`config.mk`:
```
export PLATFORM = ihp-sg13g2
export DESIGN_NAME = aes_ctr_sequencer
export DESIGN_NICKNAME = d
export VERILOG_FILES = /design/src/rtl/aes_ctr_sequencer.sv
export SDC_FILE = /design/constraint.sdc
export NUM_CORES = 1
export LEC_CHECK = 0
export BUFFER_PORTS_ARGS = -buffer_cell sg13g2_buf_4
export CORE_ASPECT_RATIO = 0.6
export CORE_MARGIN = 20
export CORE_UTILIZATION = 50
export CTS_BUF_LIST = sg13g2_buf_4
export CTS_CLUSTER_DIAMETER = 100
export DETAILED_ROUTE_END_ITERATION = 6
export MAX_ROUTING_LAYER = Metal4
export PLACE_DENSITY = 0.85
export SETUP_SLACK_MARGIN = 0.15
export SYNTH_ARGS = -nofsm -noshare
export SYNTH_HDL_FRONTEND = slang
export SYNTH_SLANG_ARGS = --single-unit
```
`constraint.sdc`:
```
create_clock -name clk -period 3.8 [get_ports clk]
set_clock_uncertainty 0.15 [all_clocks]
set_input_delay 0.19 -clock clk [delete_from_list [all_inputs] [get_ports clk]]
set_output_delay 0.19 -clock clk [all_outputs]
set_load 0.01 [all_outputs]
```
`src/rtl/aes_ctr_sequencer.sv`:
```
// aes_ctr_sequencer
//   Drives aes_core in CTR mode as a streaming 128-bit encrypt/decrypt engine.
//   Each block: issue the counter block to the core, capture the keystream,
//   XOR it with one accepted input block into a one-entry output register.
//   The core key must already be loaded before start.
//
// Optional feature macro: AES_CTR_WRAP_ERR_EN
//   Defined   : a carry out of the low CTR_W counter bits sets sticky err_wrap;
//               the current block is still produced, then the run stops
//               without pulsing done.
//   Undefined : the counter wraps silently and err_wrap is tied to 0.
//
// Ports
//   clk, rst            clock; synchronous active-high reset
//   start, abort        one-cycle control pulses
//   iv, num_blocks      initial counter block and run length (latched on start)
//   busy, done          FSM not idle; one-cycle run-complete pulse
//   err_wrap            sticky counter-wrap flag
//   in_data/valid/ready input stream (ready is combinational)
//   out_data/valid/ready output stream (registered)
//   core_*              aes_core handshake: plaintext, start/clear strobes,
//                       ready/busy/done status, ciphertext (keystream)
module aes_ctr_sequencer #(
    parameter int unsigned COUNT_W = 16,
    parameter int unsigned CTR_W   = 32
) (
    input  logic               clk,
    input  logic               rst,
    input  logic               start,
    input  logic               abort,
    input  logic [127:0]       iv,
    input  logic [COUNT_W-1:0] num_blocks,
    output logic               busy,
    output logic               done,
    output logic               err_wrap,
    input  logic [127:0]       in_data,
    input  logic               in_valid,
    output logic               in_ready,
    output logic [127:0]       out_data,
    output logic               out_valid,
    input  logic               out_ready,
    output logic [127:0]       core_plaintext,
    output logic               core_encrypt_start,
    output logic               core_clear,
    input  logic               core_ready,
    input  logic               core_busy,
    input  logic               core_done,
    input  logic [127:0]       core_ciphertext
);

    typedef enum logic [1:0] {
        S_IDLE,
        S_ISSUE,
        S_WAIT,
        S_XOR
    } state_t;

    state_t             r_state;
    logic [127:0]       r_ctr;
    logic [127:0]       r_ks;
    logic [127:0]       r_out_data;
    logic [127:0]       r_core_pt;
    logic [COUNT_W-1:0] r_remaining;
    logic               r_out_valid;
    logic               r_done;
    logic               r_core_start;
    logic               r_core_clear;

    logic               w_in_ready;
    logic               w_in_fire;
    logic               w_out_fire;
    logic [127:0]       w_ctr_next;

    // Only the low CTR_W bits count; the upper bits are the fixed nonce.
    always_comb begin
        w_ctr_next              = r_ctr;
        w_ctr_next[CTR_W-1:0]   = r_ctr[CTR_W-1:0] + CTR_W'(1);
    end

    assign w_in_ready = (r_state == S_XOR) && (!r_out_valid || out_ready);
    assign w_in_fire  = w_in_ready && in_valid;
    assign w_out_fire = r_out_valid && out_ready;

`ifdef AES_CTR_WRAP_ERR_EN
    logic r_err_wrap;
    logic w_carry;
    assign w_carry  = &r_ctr[CTR_W-1:0];
    assign err_wrap = r_err_wrap;
`else
    assign err_wrap = 1'b0;
`endif

    always_ff @(posedge clk) begin
        if (rst) begin
            r_state      <= S_IDLE;
            r_ctr        <= '0;
            r_ks         <= '0;
            r_out_data   <= '0;
            r_core_pt    <= '0;
            r_remaining  <= '0;
            r_out_valid  <= 1'b0;
            r_done       <= 1'b0;
            r_core_start <= 1'b0;
            r_core_clear <= 1'b0;
`ifdef AES_CTR_WRAP_ERR_EN
            r_err_wrap   <= 1'b0;
`endif
        end else begin
            r_done       <= 1'b0;
            r_core_start <= 1'b0;
            r_core_clear <= 1'b0;

            // Drain happens first; an input handshake below may reload it.
            if (w_out_fire) begin
                r_out_valid <= 1'b0;
            end

            if (abort && (r_state != S_IDLE)) begin
                r_state      <= S_IDLE;
                r_out_valid  <= 1'b0;
                r_core_clear <= 1'b1;
            end else begin
                case (r_state)
                    S_IDLE: begin
                        // abort in idle is a no-op but still drops a coincident start
                        if (start && !abort) begin
`ifdef AES_CTR_WRAP_ERR_EN
                            r_err_wrap <= 1'b0;
`endif
                            if (num_blocks == '0) begin
                                r_done <= 1'b1;
                            end else begin
                                r_ctr       <= iv;
                                r_remaining <= num_blocks;
                                r_state     <= S_ISSUE;
                            end
                        end
                    end
                    S_ISSUE: begin
                        if (core_ready && !core_busy) begin
                            r_core_pt    <= r_ctr;
                            r_core_start <= 1'b1;
                            r_state      <= S_WAIT;
                        end
                    end
                    S_WAIT: begin
                        if (core_done) begin
                            r_ks    <= core_ciphertext;
                            r_state <= S_XOR;
                        end
                    end
                    S_XOR: begin
                        if (w_in_fire) begin
                            r_out_data  <= in_data ^ r_ks;
                            r_out_valid <= 1'b1;
                            r_ctr       <= w_ctr_next;
                            r_remaining <= r_remaining - COUNT_W'(1);
`ifdef AES_CTR_WRAP_ERR_EN
                            // A wrap ends the run even on the last block, without done.
                            if (w_carry) begin
                                r_err_wrap <= 1'b1;
                                r_state    <= S_IDLE;
                            end else
`endif
                            if (r_remaining == COUNT_W'(1)) begin
                                r_done  <= 1'b1;
                                r_state <= S_IDLE;
                            end else begin
                                r_state <= S_ISSUE;
                            end
                        end
                    end
                    default: r_state <= S_IDLE;
                endcase
            end
        end
    end

    assign busy               = (r_state != S_IDLE);
    assign done               = r_done;
    assign in_ready           = w_in_ready;
    assign out_data           = r_out_data;
    assign out_valid          = r_out_valid;
    assign core_plaintext     = r_core_pt;
    assign core_encrypt_start = r_core_start;
    assign core_clear         = r_core_clear;

endmodule

```
==> impl_table.tex, run 1 <==
\begin{tabular}{lr}
\hline
Metric & Value \\
\hline
\multicolumn{2}{l}{\textbf{Logic synthesis}} \\
Top cells by area in the synthesized netlist & dfrbpq\_1 (57\%), nand2\_1 (12\%), a21oi\_1 (8.2\%), nor2\_1 (4.9\%), xor2\_1 (4.1\%) \\
Top FF cell, synth & dfrbpq\_1 \\
Area leader, netlist & dfrbpq\_1 \\
Mapped Cells & 2780 \\
Number of different library cells in the post-synthesis netlist & 36 \\
Share of synthesized area occupied by flip-flops and latches & 57.24\% \\
Post-synthesis instance area & 45710 sq um \\
Number of register bits inferred by synthesis & 534 \\
Yosys Warn Count & 1 \\
Commonest cells post-synth & nand2\_1 (740), dfrbpq\_1 (534), a21oi\_1 (412), nor2\_1 (308), nor3\_1 (145) \\
Count leader, synth & nand2\_1 \\
Average instance area after synthesis & 16.44 sq um \\
Share of the synthesized area in the top cell type & 57.24\% \\
\multicolumn{2}{l}{\textbf{STA}} \\
Number of max-fanout violations in the final report & 1 \\
Fin Setup TNS & 0 ns \\
Final max-slew violation count & 0 \\
Achievable clock frequency & 0.4004 GHz \\
Slew of the pin with the lowest slew margin & 0.7071 ns \\
Ratio of final minimum period to clock period & 65.72\% \\
Slew headroom & 71.80\% \\
Setup repair after global routing missed its margin & no \\
Shortest clock period the worst path allows after layout & 2.497 ns \\
Final-report hold violation count & 0 \\
Final setup violation count & 0 \\
PnR worst setup slack & 1.303 ns \\
\multicolumn{2}{l}{\textbf{Routing}} \\
Number of optimization iterations in the first detailed-route pass & 4 \\
WL final & 151000 um \\
Per-cell via count in the routed design & 5.963 \\
Average wire length per cell after detail routing & 33.39 um \\
\# DRC & 0 \\
Antenna-violating nets left & 0 \\
Number of vias after detailed routing & 26965 \\
Iter 0 DRT Violations & 2237 \\
\multicolumn{2}{l}{\textbf{Floorplan}} \\
Height of the chip & 274.2 um \\
Die area & 118000 sq um \\
Rows & 61 \\
Die width & 430.3 um \\
Standard cell core area & 89870 sq um \\
Effective utilization at floorplan & 50.86\% \\
I/O pin total & 672 \\
Number of well taps & 0 \\
\multicolumn{2}{l}{\textbf{Critical path}} \\
Worst Path Buf+Inv & 5 \\
Slowest cell on the critical path & dfrbpq\_1 \\
Ordered cell list for the critical path & nand2\_1, nor3\_1, buf\_1, buf\_1, buf\_1, buf\_1, buf\_1, nor2\_1, nor3\_1 \\
Category of the most critical setup path & reg2reg \\
Most repeated library cell on the critical path & buf\_1 \\
Worst reg-to-reg setup slack & 1.30 ns \\
Kind of cell with the highest combined delay on the critical path & buffers and inverters \\
Arrival time of data at the critical path endpoint & 2.65 ns \\
Crit path launch type & flip-flop \\
Delay of the slowest cell on the worst path & 0.29 ns \\
Worst Setup End Kind & flip-flop \\
Largest fanout on the critical path & 8 \\
Worst Path Required & 3.95 ns \\
\multicolumn{2}{l}{\textbf{GRT}} \\
Gr ovfl total & 0 \\
Antenna violations before repair & 0 \\
Via count of the first global-routing pass & 26750 \\
Total global-route track usage & 22.12\% \\
Maximum number of pins on one net before global-route repair & 17 \\
Global-route wire length before repair & 217300 um \\
\multicolumn{2}{l}{\textbf{Run status}} \\
Failing checks & fanout limit \\
Result of the run & finished with violations \\
\multicolumn{2}{l}{\textbf{Clock network}} \\
H-tree depth reported by CTS & 4 \\
Number of post-CTS setup repair buffers & 0 \\
TritonCTS buffer count & 84 \\
CTS Buffer Depth & 3 \\
Clock insertion delay at the later pin of the skew report & 0.48 ns \\
Cell at the root of the clock tree & buf\_4 \\
Clock tree from TritonCTS & done \\
Clock sinks & 534 \\
Clock-pin transition on the worst setup and hold timing paths & 0.07 ns \\
\multicolumn{2}{l}{\textbf{Final layout}} \\
Util after Layout & 74.77\% \\
Area growth, synth to finish & 47.02\% \\
Final-layout fill cell count & 3558 \\
Diode insertion count for antenna repair & 0 \\
Share of layout cells above drive strength 1 & 17.29\% \\
Number of nets in the layout & 4919 \\
\multicolumn{2}{l}{\textbf{Worst hold path}} \\
Worst Hold Class & in2reg \\
\multicolumn{2}{l}{\textbf{Power}} \\
Pleak & 1.983 uW \\
Maximum vdd drop & 11.18 mV \\
Pwr dens & 163.5 nW/um\^{}2 \\
\multicolumn{2}{l}{\textbf{Placed design}} \\
HPWL after DPL & 105100 um \\
Post-placement worst setup slack & 1.449 ns \\
Final weighted congestion in routability-driven placement & 0.6446 \\
\# port buffers & 670 \\
\multicolumn{2}{l}{\textbf{Job}} \\
\# Max-Cap Violations & 0 \\
\hline
\end{tabular}
==> metrics by stage <==
stage	instances	instance area, sq um	hold slack [ns]	power, uW
finish	4522	67200	0.07046	10990
CTS	4522	67200	0.04309	10850
detailed placement	4007	58970	0.1301	8432
floorplan	3313	49570	0.1233	8108
global placement	4007	58970	0.1289	8420
global route	4522	67200	0.03687	11220
==> final timing paths <==
path / start / end / depth (start not counted)
worst min register to register: r_ctr[84]$_SDFFE_PP0P_ / core_plaintext[84]$_SDFFE_PP0P_ / 2
worst max register to register: r_state[0]$_SDFFE_PP0P_ / out_data[101]$_SDFFE_PP0P_ / 9
worst max-delay path: r_state[0]$_SDFFE_PP0P_ / out_data[101]$_SDFFE_PP0P_ / 9
worst min-delay path: core_done / r_ks[6]$_SDFFE_PP0P_ / 6
==> worst min-delay path: stages <==
cell	delay, ns
buf_4	0.07
inv_1	0.05
nor4_1	0.10
buf_1	0.14
nand2_1	0.06
a21oi_1	0.05
==> cell type report <==
class / count / area [sq um] / share of cell area, %
repair buffers: 1364 / 18550 / 27.61
clock inverters: 1 / 7.258 / 0.01080
inverters: 24 / 134.3 / 0.1998
tie cells: 535 / 3883 / 5.778
multi-input cells: 1967 / 17050 / 25.38
flip-flops and latches: 534 / 26160 / 38.93
clock buffers: 97 / 1408 / 2.095
==> layer usage <==
layer	track usage, %	wire (um)	vias to the layer above	share of wire, %
Metal5	-	0	-	0
Metal3	20.66	54260	1636	36
Metal2	41.62	78840	12880	52
Metal1	-	-	12449	-
Metal4	4.406	17880	0	12
==> state kept, by name, indices dropped and copies added, names as in the netlist, 2 cells and up <==
name,cells
core_plaintext,128
out_data,128
r_ctr,128
r_ks,128
r_remaining,16
r_state,2
==> layout by cell type (no fill, tap or decap), types with 4 or more instances in the layout <==
cell type and count:
a22oi_1 13, o21ai_1 66, dfrbpq_1 534, nand3b_1 7, dlygate4sd3_1 417, a221oi_1 9
inv_1 22, nor2b_1 12, and4_1 4, nand3_1 15, and3_1 7, nor2_1 308
a21oi_1 412, and2_1 17, nor4_2 4, buf_1 274, xor2_1 128, nor3_1 145
nor4_1 16, buf_4 767, nand2_1 740, or4_1 7, tiehi 534, a21o_1 15
nand4_1 21, or2_1 8
==> power breakdown <==
part	internal, uW	switching (uW)
Sequential	7650	46.8
Clock	944	1400
Combinational	527	416
Total	9130	1860
==> logic make-up (layout without fill, tap and decap cells) <==
family / after synthesis / count (layout) / synth area share [%]
and+or+nand+nor: 1320 / 1320 / 22.60
DFF: 534 / 534 / 57.24
AOI/OAI and AO/OA: 516 / 516 / 10.53
buffers and inverters: 277 / 1486 / 5.423
xor gates and xnor gates: 128 / 128 / 4.065
muxes: 3 / 3 / 0.1191
other: 2 / 535 / 0.03176
==> timing repair <==
action                                  4_1_cts  5_1_grt
hold endpoints to repair                    406        0
hold buffers                                417        0
endpoints found under the setup margin        0        0
gates resized for setup                       0        0
(Power assumes the default switching activity.)
==> run 2, diff against run 1 <==
--- a/config.mk
+++ b/config.mk
@@ -13,7 +13,7 @@
 export CTS_CLUSTER_DIAMETER = 100
 export DETAILED_ROUTE_END_ITERATION = 6
 export MAX_ROUTING_LAYER = Metal4
-export PLACE_DENSITY = 0.85
+export PLACE_DENSITY = 0.88
 export SETUP_SLACK_MARGIN = 0.15
 export SYNTH_ARGS = -nofsm -noshare
 export SYNTH_HDL_FRONTEND = slang
==> constraint.sdc (replaced) <==
create_clock -name clk -period 2.1 [get_ports clk]
set_clock_uncertainty 0.15 [all_clocks]
set_input_delay 0.105 -clock clk [delete_from_list [all_inputs] [get_ports clk]]
set_output_delay 0.105 -clock clk [all_outputs]
set_load 0.01 [all_outputs]
==> run 2 against run 1 <==
  * The flow still finishes with violations (fanout limit)
  * Critical path depth fell by 1
  * Combinational power increased by 110%
  * Die area unchanged
  * Clock power up 89%
  * Non-clock buffer count increased by 197
  * Worst setup slack worse by 1.2 ns
  * Largest cell class unchanged
  * Largest power group unchanged
  * Highest routed layer unchanged
==> impl_table.tex, run 2 (synthesized netlist as in run 1, its figures left out) <==
\begin{tabular}{lr}
\hline
Metric & Value \\
\hline
\multicolumn{2}{l}{\textbf{GRT}} \\
Total global-route track usage & 24.10\% (+2.0 points) \\
Gr ovfl total & 0 (unchanged) \\
Metal3 capacity usage during global routing & 20.66\% (about the same) \\
Antenna violations before repair & 0 (unchanged) \\
Global Route Metal4 Usage & 4.905\% (+0.50 points) \\
Global-route wire length before repair & 234700 um (+8.0\%) \\
GRT Metal2 Usage & 47.54\% (+5.9 points) \\
Busiest layer in global routing & Metal2 \\
Via count of the first global-routing pass & 27586 (+3.1\%) \\
Maximum number of pins on one net before global-route repair & 17 (unchanged) \\
\multicolumn{2}{l}{\textbf{Critical path}} \\
Kind of cell with the highest combined delay on the critical path & buffers and inverters \\
Crit path launch type & input port \\
R2R depth & 9 (unchanged) \\
WP depth & 8 (-1) \\
Slowest cell on the critical path & dlygate4sd3\_1 \\
Arrival time of data at the critical path endpoint & 2.19 ns (-0.46 ns) \\
Category of the most critical setup path & in2reg \\
Worst Path Buf+Inv & 4 (-1) \\
Worst Setup End Kind & flip-flop \\
Most repeated library cell on the critical path & dlygate4sd3\_1 \\
Worst Path Required & 2.31 ns (-1.64 ns) \\
Delay of the slowest cell on the worst path & 0.40 ns (+0.11 ns) \\
Ordered cell list for the critical path & dlygate4sd3\_1, buf\_4, nor4\_1, and4\_2, dlygate4sd3\_1, nand2\_1, a221oi\_1, dlygate4sd3\_1 \\
Largest fanout on the critical path & 4 (-4) \\
\multicolumn{2}{l}{\textbf{STA}} \\
Final-report hold violation count & 0 (unchanged) \\
Final max-slew violation count & 0 (unchanged) \\
Final setup violation count & 0 (unchanged) \\
Achievable clock frequency & 0.5052 GHz \\
Setup repair after global routing missed its margin & yes \\
Number of max-fanout violations in the final report & 1 (unchanged) \\
Slew headroom & 83.44\% (+12 points) \\
Shortest clock period the worst path allows after layout & 1.980 ns \\
Fin Setup TNS & 0 ns (unchanged) \\
Slew of the pin with the lowest slew margin & 0.4153 ns (-0.2919 ns) \\
Ratio of final minimum period to clock period & 94.26\% \\
\multicolumn{2}{l}{\textbf{Routing}} \\
Iter 0 DRT Violations & 3077 (+38\%) \\
Per-cell via count in the routed design & 6.308 (+5.8\%) \\
\# DRC & 0 (unchanged) \\
Number of vias after detailed routing & 29766 (+10\%) \\
Antenna-violating nets left & 0 (unchanged) \\
Number of optimization iterations in the first detailed-route pass & 5 (+1) \\
Average wire length per cell after detail routing & 36.18 um (+8.4\%) \\
WL final & 170700 um (+13\%) \\
\multicolumn{2}{l}{\textbf{Clock network}} \\
Clock tree from TritonCTS & done \\
CTS Buffer Depth & 3 (unchanged) \\
H-tree depth reported by CTS & 4 (unchanged) \\
Cell at the root of the clock tree & buf\_4 \\
TritonCTS buffer count & 84 (unchanged) \\
Clock-pin transition on the worst setup and hold timing paths & 0.07 ns (about the same) \\
Clock sinks & 534 (unchanged) \\
Clock insertion delay at the later pin of the skew report & 0.49 ns (about the same) \\
\multicolumn{2}{l}{\textbf{Floorplan}} \\
Rows & 61 (unchanged) \\
Effective utilization at floorplan & 50.86\% (unchanged) \\
Standard cell core area & 89870 sq um (unchanged) \\
Height of the chip & 274.2 um (unchanged) \\
Die width & 430.3 um (unchanged) \\
Die area & 118000 sq um (unchanged) \\
I/O pin total & 672 (unchanged) \\
Number of well taps & 0 (unchanged) \\
\multicolumn{2}{l}{\textbf{Final layout}} \\
Area growth, synth to finish & 53.55\% \\
Share of layout cells above drive strength 1 & 17.67\% (+0.38 points) \\
Commonest cells after routing, fill and taps aside & buf\_4 (775), nand2\_1 (739), dlygate4sd3\_1 (552) \\
Final-layout fill cell count & 3223 (-9.4\%) \\
Summed area of non-filler cells in the final layout & 70180 sq um (+4.4\%) \\
Leading cell type in the layout, fill and taps excluded & buf\_4 \\
Diode insertion count for antenna repair & 0 (unchanged) \\
Number of nets in the layout & 5116 (+4.0\%) \\
Util after Layout & 78.10\% (+3.3 points) \\
\multicolumn{2}{l}{\textbf{Placed design}} \\
Final weighted congestion in routability-driven placement & 0.6297 (-2.3\%) \\
\# port buffers & 670 (unchanged) \\
Area of placed instances & 59630 sq um (+1.1\%) \\
HPWL after DPL & 105700 um (+0.58\%) \\
\multicolumn{2}{l}{\textbf{Job}} \\
\# Max-Cap Violations & 0 (unchanged) \\
\multicolumn{2}{l}{\textbf{Worst hold path}} \\
Worst Hold Class & in2reg \\
Hold Crit Depth & 4 (-2) \\
\multicolumn{2}{l}{\textbf{Power}} \\
Pleak & 1.896 uW (-4.4\%) \\
Maximum vdd drop & 12.87 mV (+15\%) \\
Pwr dens & 289.1 nW/um\^{}2 (+77\%) \\
Overall Power & 20290 uW (+85\%) \\
\multicolumn{2}{l}{\textbf{Run status}} \\
Result of the run & finished with violations \\
Failing checks & fanout limit \\
\hline
\end{tabular}
[run 2: changes by cell type in the layout (fill, tap and decap cells not counted), sizes merged]
cell         before   now
buf            1044  1106
dlygate4sd3     417   552
[run 2: power breakdown]
group          total [uW]  internal [uW]  switching (uW)
Combinational        1940           1110             834
Clock                4420           1710            2700
Sequential          13900          13800            94.8
[run 2: final timing paths]
kind | end | from | slack, ns
max reg2reg | r_ks[43]$_SDFFE_PP0P_ | r_state[1]$_SDFFE_PP0P_ | 0.16
min reg2reg | core_plaintext[43]$_SDFFE_PP0P_ | r_ctr[43]$_SDFFE_PP0P_ | 0.15
min | r_ks[14]$_SDFFE_PP0P_ | core_ciphertext[14] | 0.04
max | done$_SDFF_PP0_ | num_blocks[10] | 0.12
[run 2: area by class of cell]
cell class                      count  area, sq um  share of cell area, %
Inverter                           24        134.3                 0.1913
Clock buffer                       97         1408                  2.006
Tie cell                          535         3883                  5.532
Clock inverter                      1        7.258                0.01034
Timing Repair Buffer             1561        21470                  30.59
Sequential cell                   534        26160                  37.27
Multi-Input combinational cell   1967        17120                  24.39
[run 2: what timing repair did]
action / CTS / global route
hold buffers: 500 / 52
setup endpoints to repair: 0 / 101
gates resized for setup: 0 / 12
setup buffers: 0 / 6
endpoints found under the hold margin: 422 / 52
[run 2: worst reg2reg max path: stages, from the launching register on]
cell and delay (ns):
dfrbpq_1 0.24, inv_2 0.09, nor2_1 0.07, nand3b_1 0.06, buf_4 0.11, buf_1 0.22
buf_1 0.19, nand2_1 0.11, a21oi_1 0.14, dlygate4sd3_1 0.44
[run 2: metrics by stage]
step / cells / hold WS [ns] / setup slack, ns
floorplan: 3313 / 0.06076 / 0.6803
global placement: 4063 / 0.1250 / 0.2126
global route: 4719 / -0.02350 / 0.07172
finish: 4719 / 0.04057 / 0.1204
CTS: 4661 / 0.00003247 / 0.1676
detailed placement: 4063 / 0.1291 / 0.2047
[run 2: layer usage]
metal | routed length (um) | part of all wire (%)
Metal2 | 87330 | 51
Metal3 | 56330 | 33
Metal4 | 27060 | 16
Metal5 | 0 | 0
==> run 3, diff against run 2 <==
--- a/config.mk
+++ b/config.mk
@@ -8,12 +8,12 @@
 export BUFFER_PORTS_ARGS = -buffer_cell sg13g2_buf_4
 export CORE_ASPECT_RATIO = 0.6
 export CORE_MARGIN = 20
-export CORE_UTILIZATION = 50
+export CORE_UTILIZATION = 40
 export CTS_BUF_LIST = sg13g2_buf_4
 export CTS_CLUSTER_DIAMETER = 100
 export DETAILED_ROUTE_END_ITERATION = 6
 export MAX_ROUTING_LAYER = Metal4
-export PLACE_DENSITY = 0.88
+export PLACE_DENSITY = 0.71
 export SETUP_SLACK_MARGIN = 0.15
 export SYNTH_ARGS = -nofsm -noshare
 export SYNTH_HDL_FRONTEND = slang
==> constraint.sdc (replaced) <==
create_clock -name clk -period 1.9 [get_ports clk]
set_clock_uncertainty 0.15 [all_clocks]
set_input_delay 0.095 -clock clk [delete_from_list [all_inputs] [get_ports clk]]
set_output_delay 0.095 -clock clk [all_outputs]
set_load 0.01 [all_outputs]
==> run 3 against run 2 <==
  * The flow still finishes with violations (fanout limit)
  * Die area increased by 22%
  * Register-to-register slack improved by 0.06 ns
  * Hold slack better by 0.034 ns
  * Critical path type unchanged
  * Critical endpoint is now r_ctr[61]$_SDFFE_PP0P_
==> impl_table.tex, run 3 (synthesized netlist as in run 1, its figures left out) <==
\begin{tabular}{lr}
\hline
Metric & Value \\
\hline
\multicolumn{2}{l}{\textbf{Final layout}} \\
Final-layout fill cell count & 5102 (+58\%) \\
Share of layout cells above drive strength 1 & 17.85\% (+0.18 points) \\
Area growth, synth to finish & 61.06\% \\
Commonest cells after routing, fill and taps aside & buf\_4 (790), nand2\_1 (738), dlygate4sd3\_1 (733) \\
Number of nets in the layout & 5325 (+4.1\%) \\
Leading cell type in the layout, fill and taps excluded & buf\_4 \\
Summed area of non-filler cells in the final layout & 73610 sq um (+4.9\%) \\
Diode insertion count for antenna repair & 0 (unchanged) \\
\multicolumn{2}{l}{\textbf{STA}} \\
Number of max-fanout violations in the final report & 1 (unchanged) \\
Shortest clock period the worst path allows after layout & 1.736 ns \\
Fin Setup TNS & 0 ns (unchanged) \\
Final max-slew violation count & 0 (unchanged) \\
Slew of the pin with the lowest slew margin & 0.5217 ns (+0.1064 ns) \\
Final setup violation count & 0 (unchanged) \\
Slew headroom & 79.19\% (-4.2 points) \\
Setup repair after global routing missed its margin & no \\
Ratio of final minimum period to clock period & 91.38\% \\
Final-report hold violation count & 0 (unchanged) \\
PnR worst setup slack & 0.1638 ns (+0.04339 ns) \\
Achievable clock frequency & 0.5760 GHz \\
\multicolumn{2}{l}{\textbf{Routing}} \\
DRT Metal2 WL & 84560 um (-3.2\%) \\
Number of optimization iterations in the first detailed-route pass & 5 (unchanged) \\
Iter 0 DRT Violations & 2046 (-34\%) \\
Average wire length per cell after detail routing & 31.25 um (-14\%) \\
Per-cell via count in the routed design & 5.594 (-11\%) \\
Number of vias after detailed routing & 27571 (-7.4\%) \\
Length of routed Metal3 wiring & 57270 um (+1.7\%) \\
Antenna-violating nets left & 0 (unchanged) \\
\# DRC & 0 (unchanged) \\
WL final & 154000 um (-9.8\%) \\
Metal4 layer wire length in the routed design & 12200 um (-55\%) \\
Highest layer used for signal routing & Metal4 \\
\multicolumn{2}{l}{\textbf{Critical path}} \\
Largest fanout on the critical path & 5 (+1) \\
R2R depth & 8 (-1) \\
Crit path launch type & input port \\
Category of the most critical setup path & in2reg \\
Worst Path Required & 2.14 ns (-0.17 ns) \\
Worst reg-to-reg setup slack & 0.22 ns (+0.06 ns) \\
Arrival time of data at the critical path endpoint & 1.97 ns (-0.22 ns) \\
Reg-to-reg endpoint & core\_plaintext[61]\$\_SDFFE\_PP0P\_ \\
Worst R2R Start & r\_state[0]\$\_SDFFE\_PP0P\_ \\
Worst Setup End Kind & flip-flop \\
\multicolumn{2}{l}{\textbf{Floorplan}} \\
Height of the chip & 301.8 um (+10\%) \\
Rows & 68 (+11\%) \\
Effective utilization at floorplan & 40.80\% (-10 points) \\
Standard cell core area & 112000 sq um (+25\%) \\
Die width & 476.4 um (+11\%) \\
Die area & 143800 sq um (+22\%) \\
I/O pin total & 672 (unchanged) \\
Number of well taps & 0 (unchanged) \\
\multicolumn{2}{l}{\textbf{Placed design}} \\
\# port buffers & 670 (unchanged) \\
HPWL after DPL & 107600 um (+1.8\%) \\
Post-placement worst setup slack & -0.1482 ns (-0.3529 ns) \\
Area of placed instances & 59920 sq um (+0.49\%) \\
Final weighted congestion in routability-driven placement & 0.6685 (+6.2\%) \\
\multicolumn{2}{l}{\textbf{Power}} \\
Overall Power & 22370 uW (+10\%) \\
Pwr dens & 303.9 nW/um\^{}2 (+5.1\%) \\
Pleak & 3.068 uW (+62\%) \\
Maximum vdd drop & 6.140 mV (-52\%) \\
\multicolumn{2}{l}{\textbf{Worst hold path}} \\
Worst Hold End & out\_data[34]\$\_SDFFE\_PP0P\_ \\
Hold Crit Depth & 5 (+1) \\
Worst Hold Class & in2reg \\
Hold Path Origin & in\_data[34] \\
\multicolumn{2}{l}{\textbf{Clock network}} \\
Clock tree from TritonCTS & done \\
H-tree depth reported by CTS & 4 (unchanged) \\
CTS Buffer Depth & 3 (unchanged) \\
Clock sinks & 534 (unchanged) \\
Cell at the root of the clock tree & buf\_4 \\
Clock insertion delay at the later pin of the skew report & 0.51 ns (+0.02 ns) \\
TritonCTS buffer count & 84 (unchanged) \\
Clock-pin transition on the worst setup and hold timing paths & 0.06 ns (about the same) \\
\multicolumn{2}{l}{\textbf{GRT}} \\
Gr ovfl total & 0 (unchanged) \\
Antenna violations before repair & 0 (unchanged) \\
Maximum number of pins on one net before global-route repair & 17 (unchanged) \\
Via count of the first global-routing pass & 27684 (+0.36\%) \\
Global-route wire length before repair & 220100 um (-6.2\%) \\
Total global-route track usage & 18.44\% (-5.7 points) \\
\multicolumn{2}{l}{\textbf{Job}} \\
\# Max-Cap Violations & 0 (unchanged) \\
\multicolumn{2}{l}{\textbf{Run status}} \\
Result of the run & finished with violations \\
Failing checks & fanout limit \\
\hline
\end{tabular}
## run 3: cell count changes in the layout (fill, tap and decap cells not counted), moves of 2 or more
cell           change
buf_4             +15
inv_1              +2
buf_1             -16
buf_2             +23
buf_8              +5
dlygate4sd3_1    +181
## run 3: worst max-delay path by stage
stage / from / to / cells after the start
after floorplan: r_remaining[6]$_SDFFE_PP0P_ / r_remaining[15]$_SDFFE_PP0P_ / 8
after global routing: out_valid$_SDFF_PP0_ / out_data[45]$_SDFFE_PP0P_ / 7
after CTS: r_state[0]$_SDFFE_PP0P_ / out_data[28]$_SDFFE_PP0P_ / 9
after global placement: num_blocks[3] / r_ctr[119]$_SDFFE_PP0P_ / 9
after detailed placement: num_blocks[3] / r_ctr[120]$_SDFFE_PP0P_ / 9
final: num_blocks[5] / r_ctr[61]$_SDFFE_PP0P_ / 10
## run 3: worst max-delay path, stage by stage
cell and delay [ns]:
dlygate4sd3_1 0.38, buf_4 0.09, nor4_1 0.32, and4_2 0.33
nor2_2 0.07, buf_8 0.10, buf_2 0.09, nand2_1 0.04
dlygate4sd3_1 0.37, a21oi_1 0.08
## run 3: through the flow
| stage | util, % | hold slack, ns | cells |
|---|---|---|---|
| finish | 65.71 | 0.07407 | 4929 |
| detailed placement | 53.49 | 0.1162 | 4076 |
| global placement | 53.49 | 0.1147 | 4076 |
| CTS | 64.75 | 0.0006553 | 4860 |
| global route | 65.71 | -0.002895 | 4929 |
| floorplan | - | 0.05076 | 3313 |
## run 3: layout make-up
cell class	instances	area, sq um	area share (%)
clock buffer	97	1408	1.913
clock inverter	2	10.89	0.01479
inverter	24	134.3	0.1824
multi-input combinational	1967	17120	23.25
sequential	534	26160	35.54
tie	535	3883	5.275
timing repair buffer	1770	24900	33.83
## run 3: report_power, final
part,total [uW],switching [uW],internal [uW]
clock,4640,2760,1890
sequential,15400,84.5,15300
combinational,2330,885,1440
total,22400,3730,18600
## run 3: repair_timing
action | CTS | global route
gates resized for setup | 6 | 20
endpoints found under the hold margin | 464 | 48
setup endpoints to repair | 88 | 221
setup buffers | 0 | 21
pin swaps | 0 | 8
hold buffers | 685 | 48
## run 3: layer usage
metal,vias to the layer above,global-route usage [%]
Metal5,-,-
Metal4,0,1.621
Metal3,1278,18.24
Metal2,13033,35.51
Metal1,13260,-
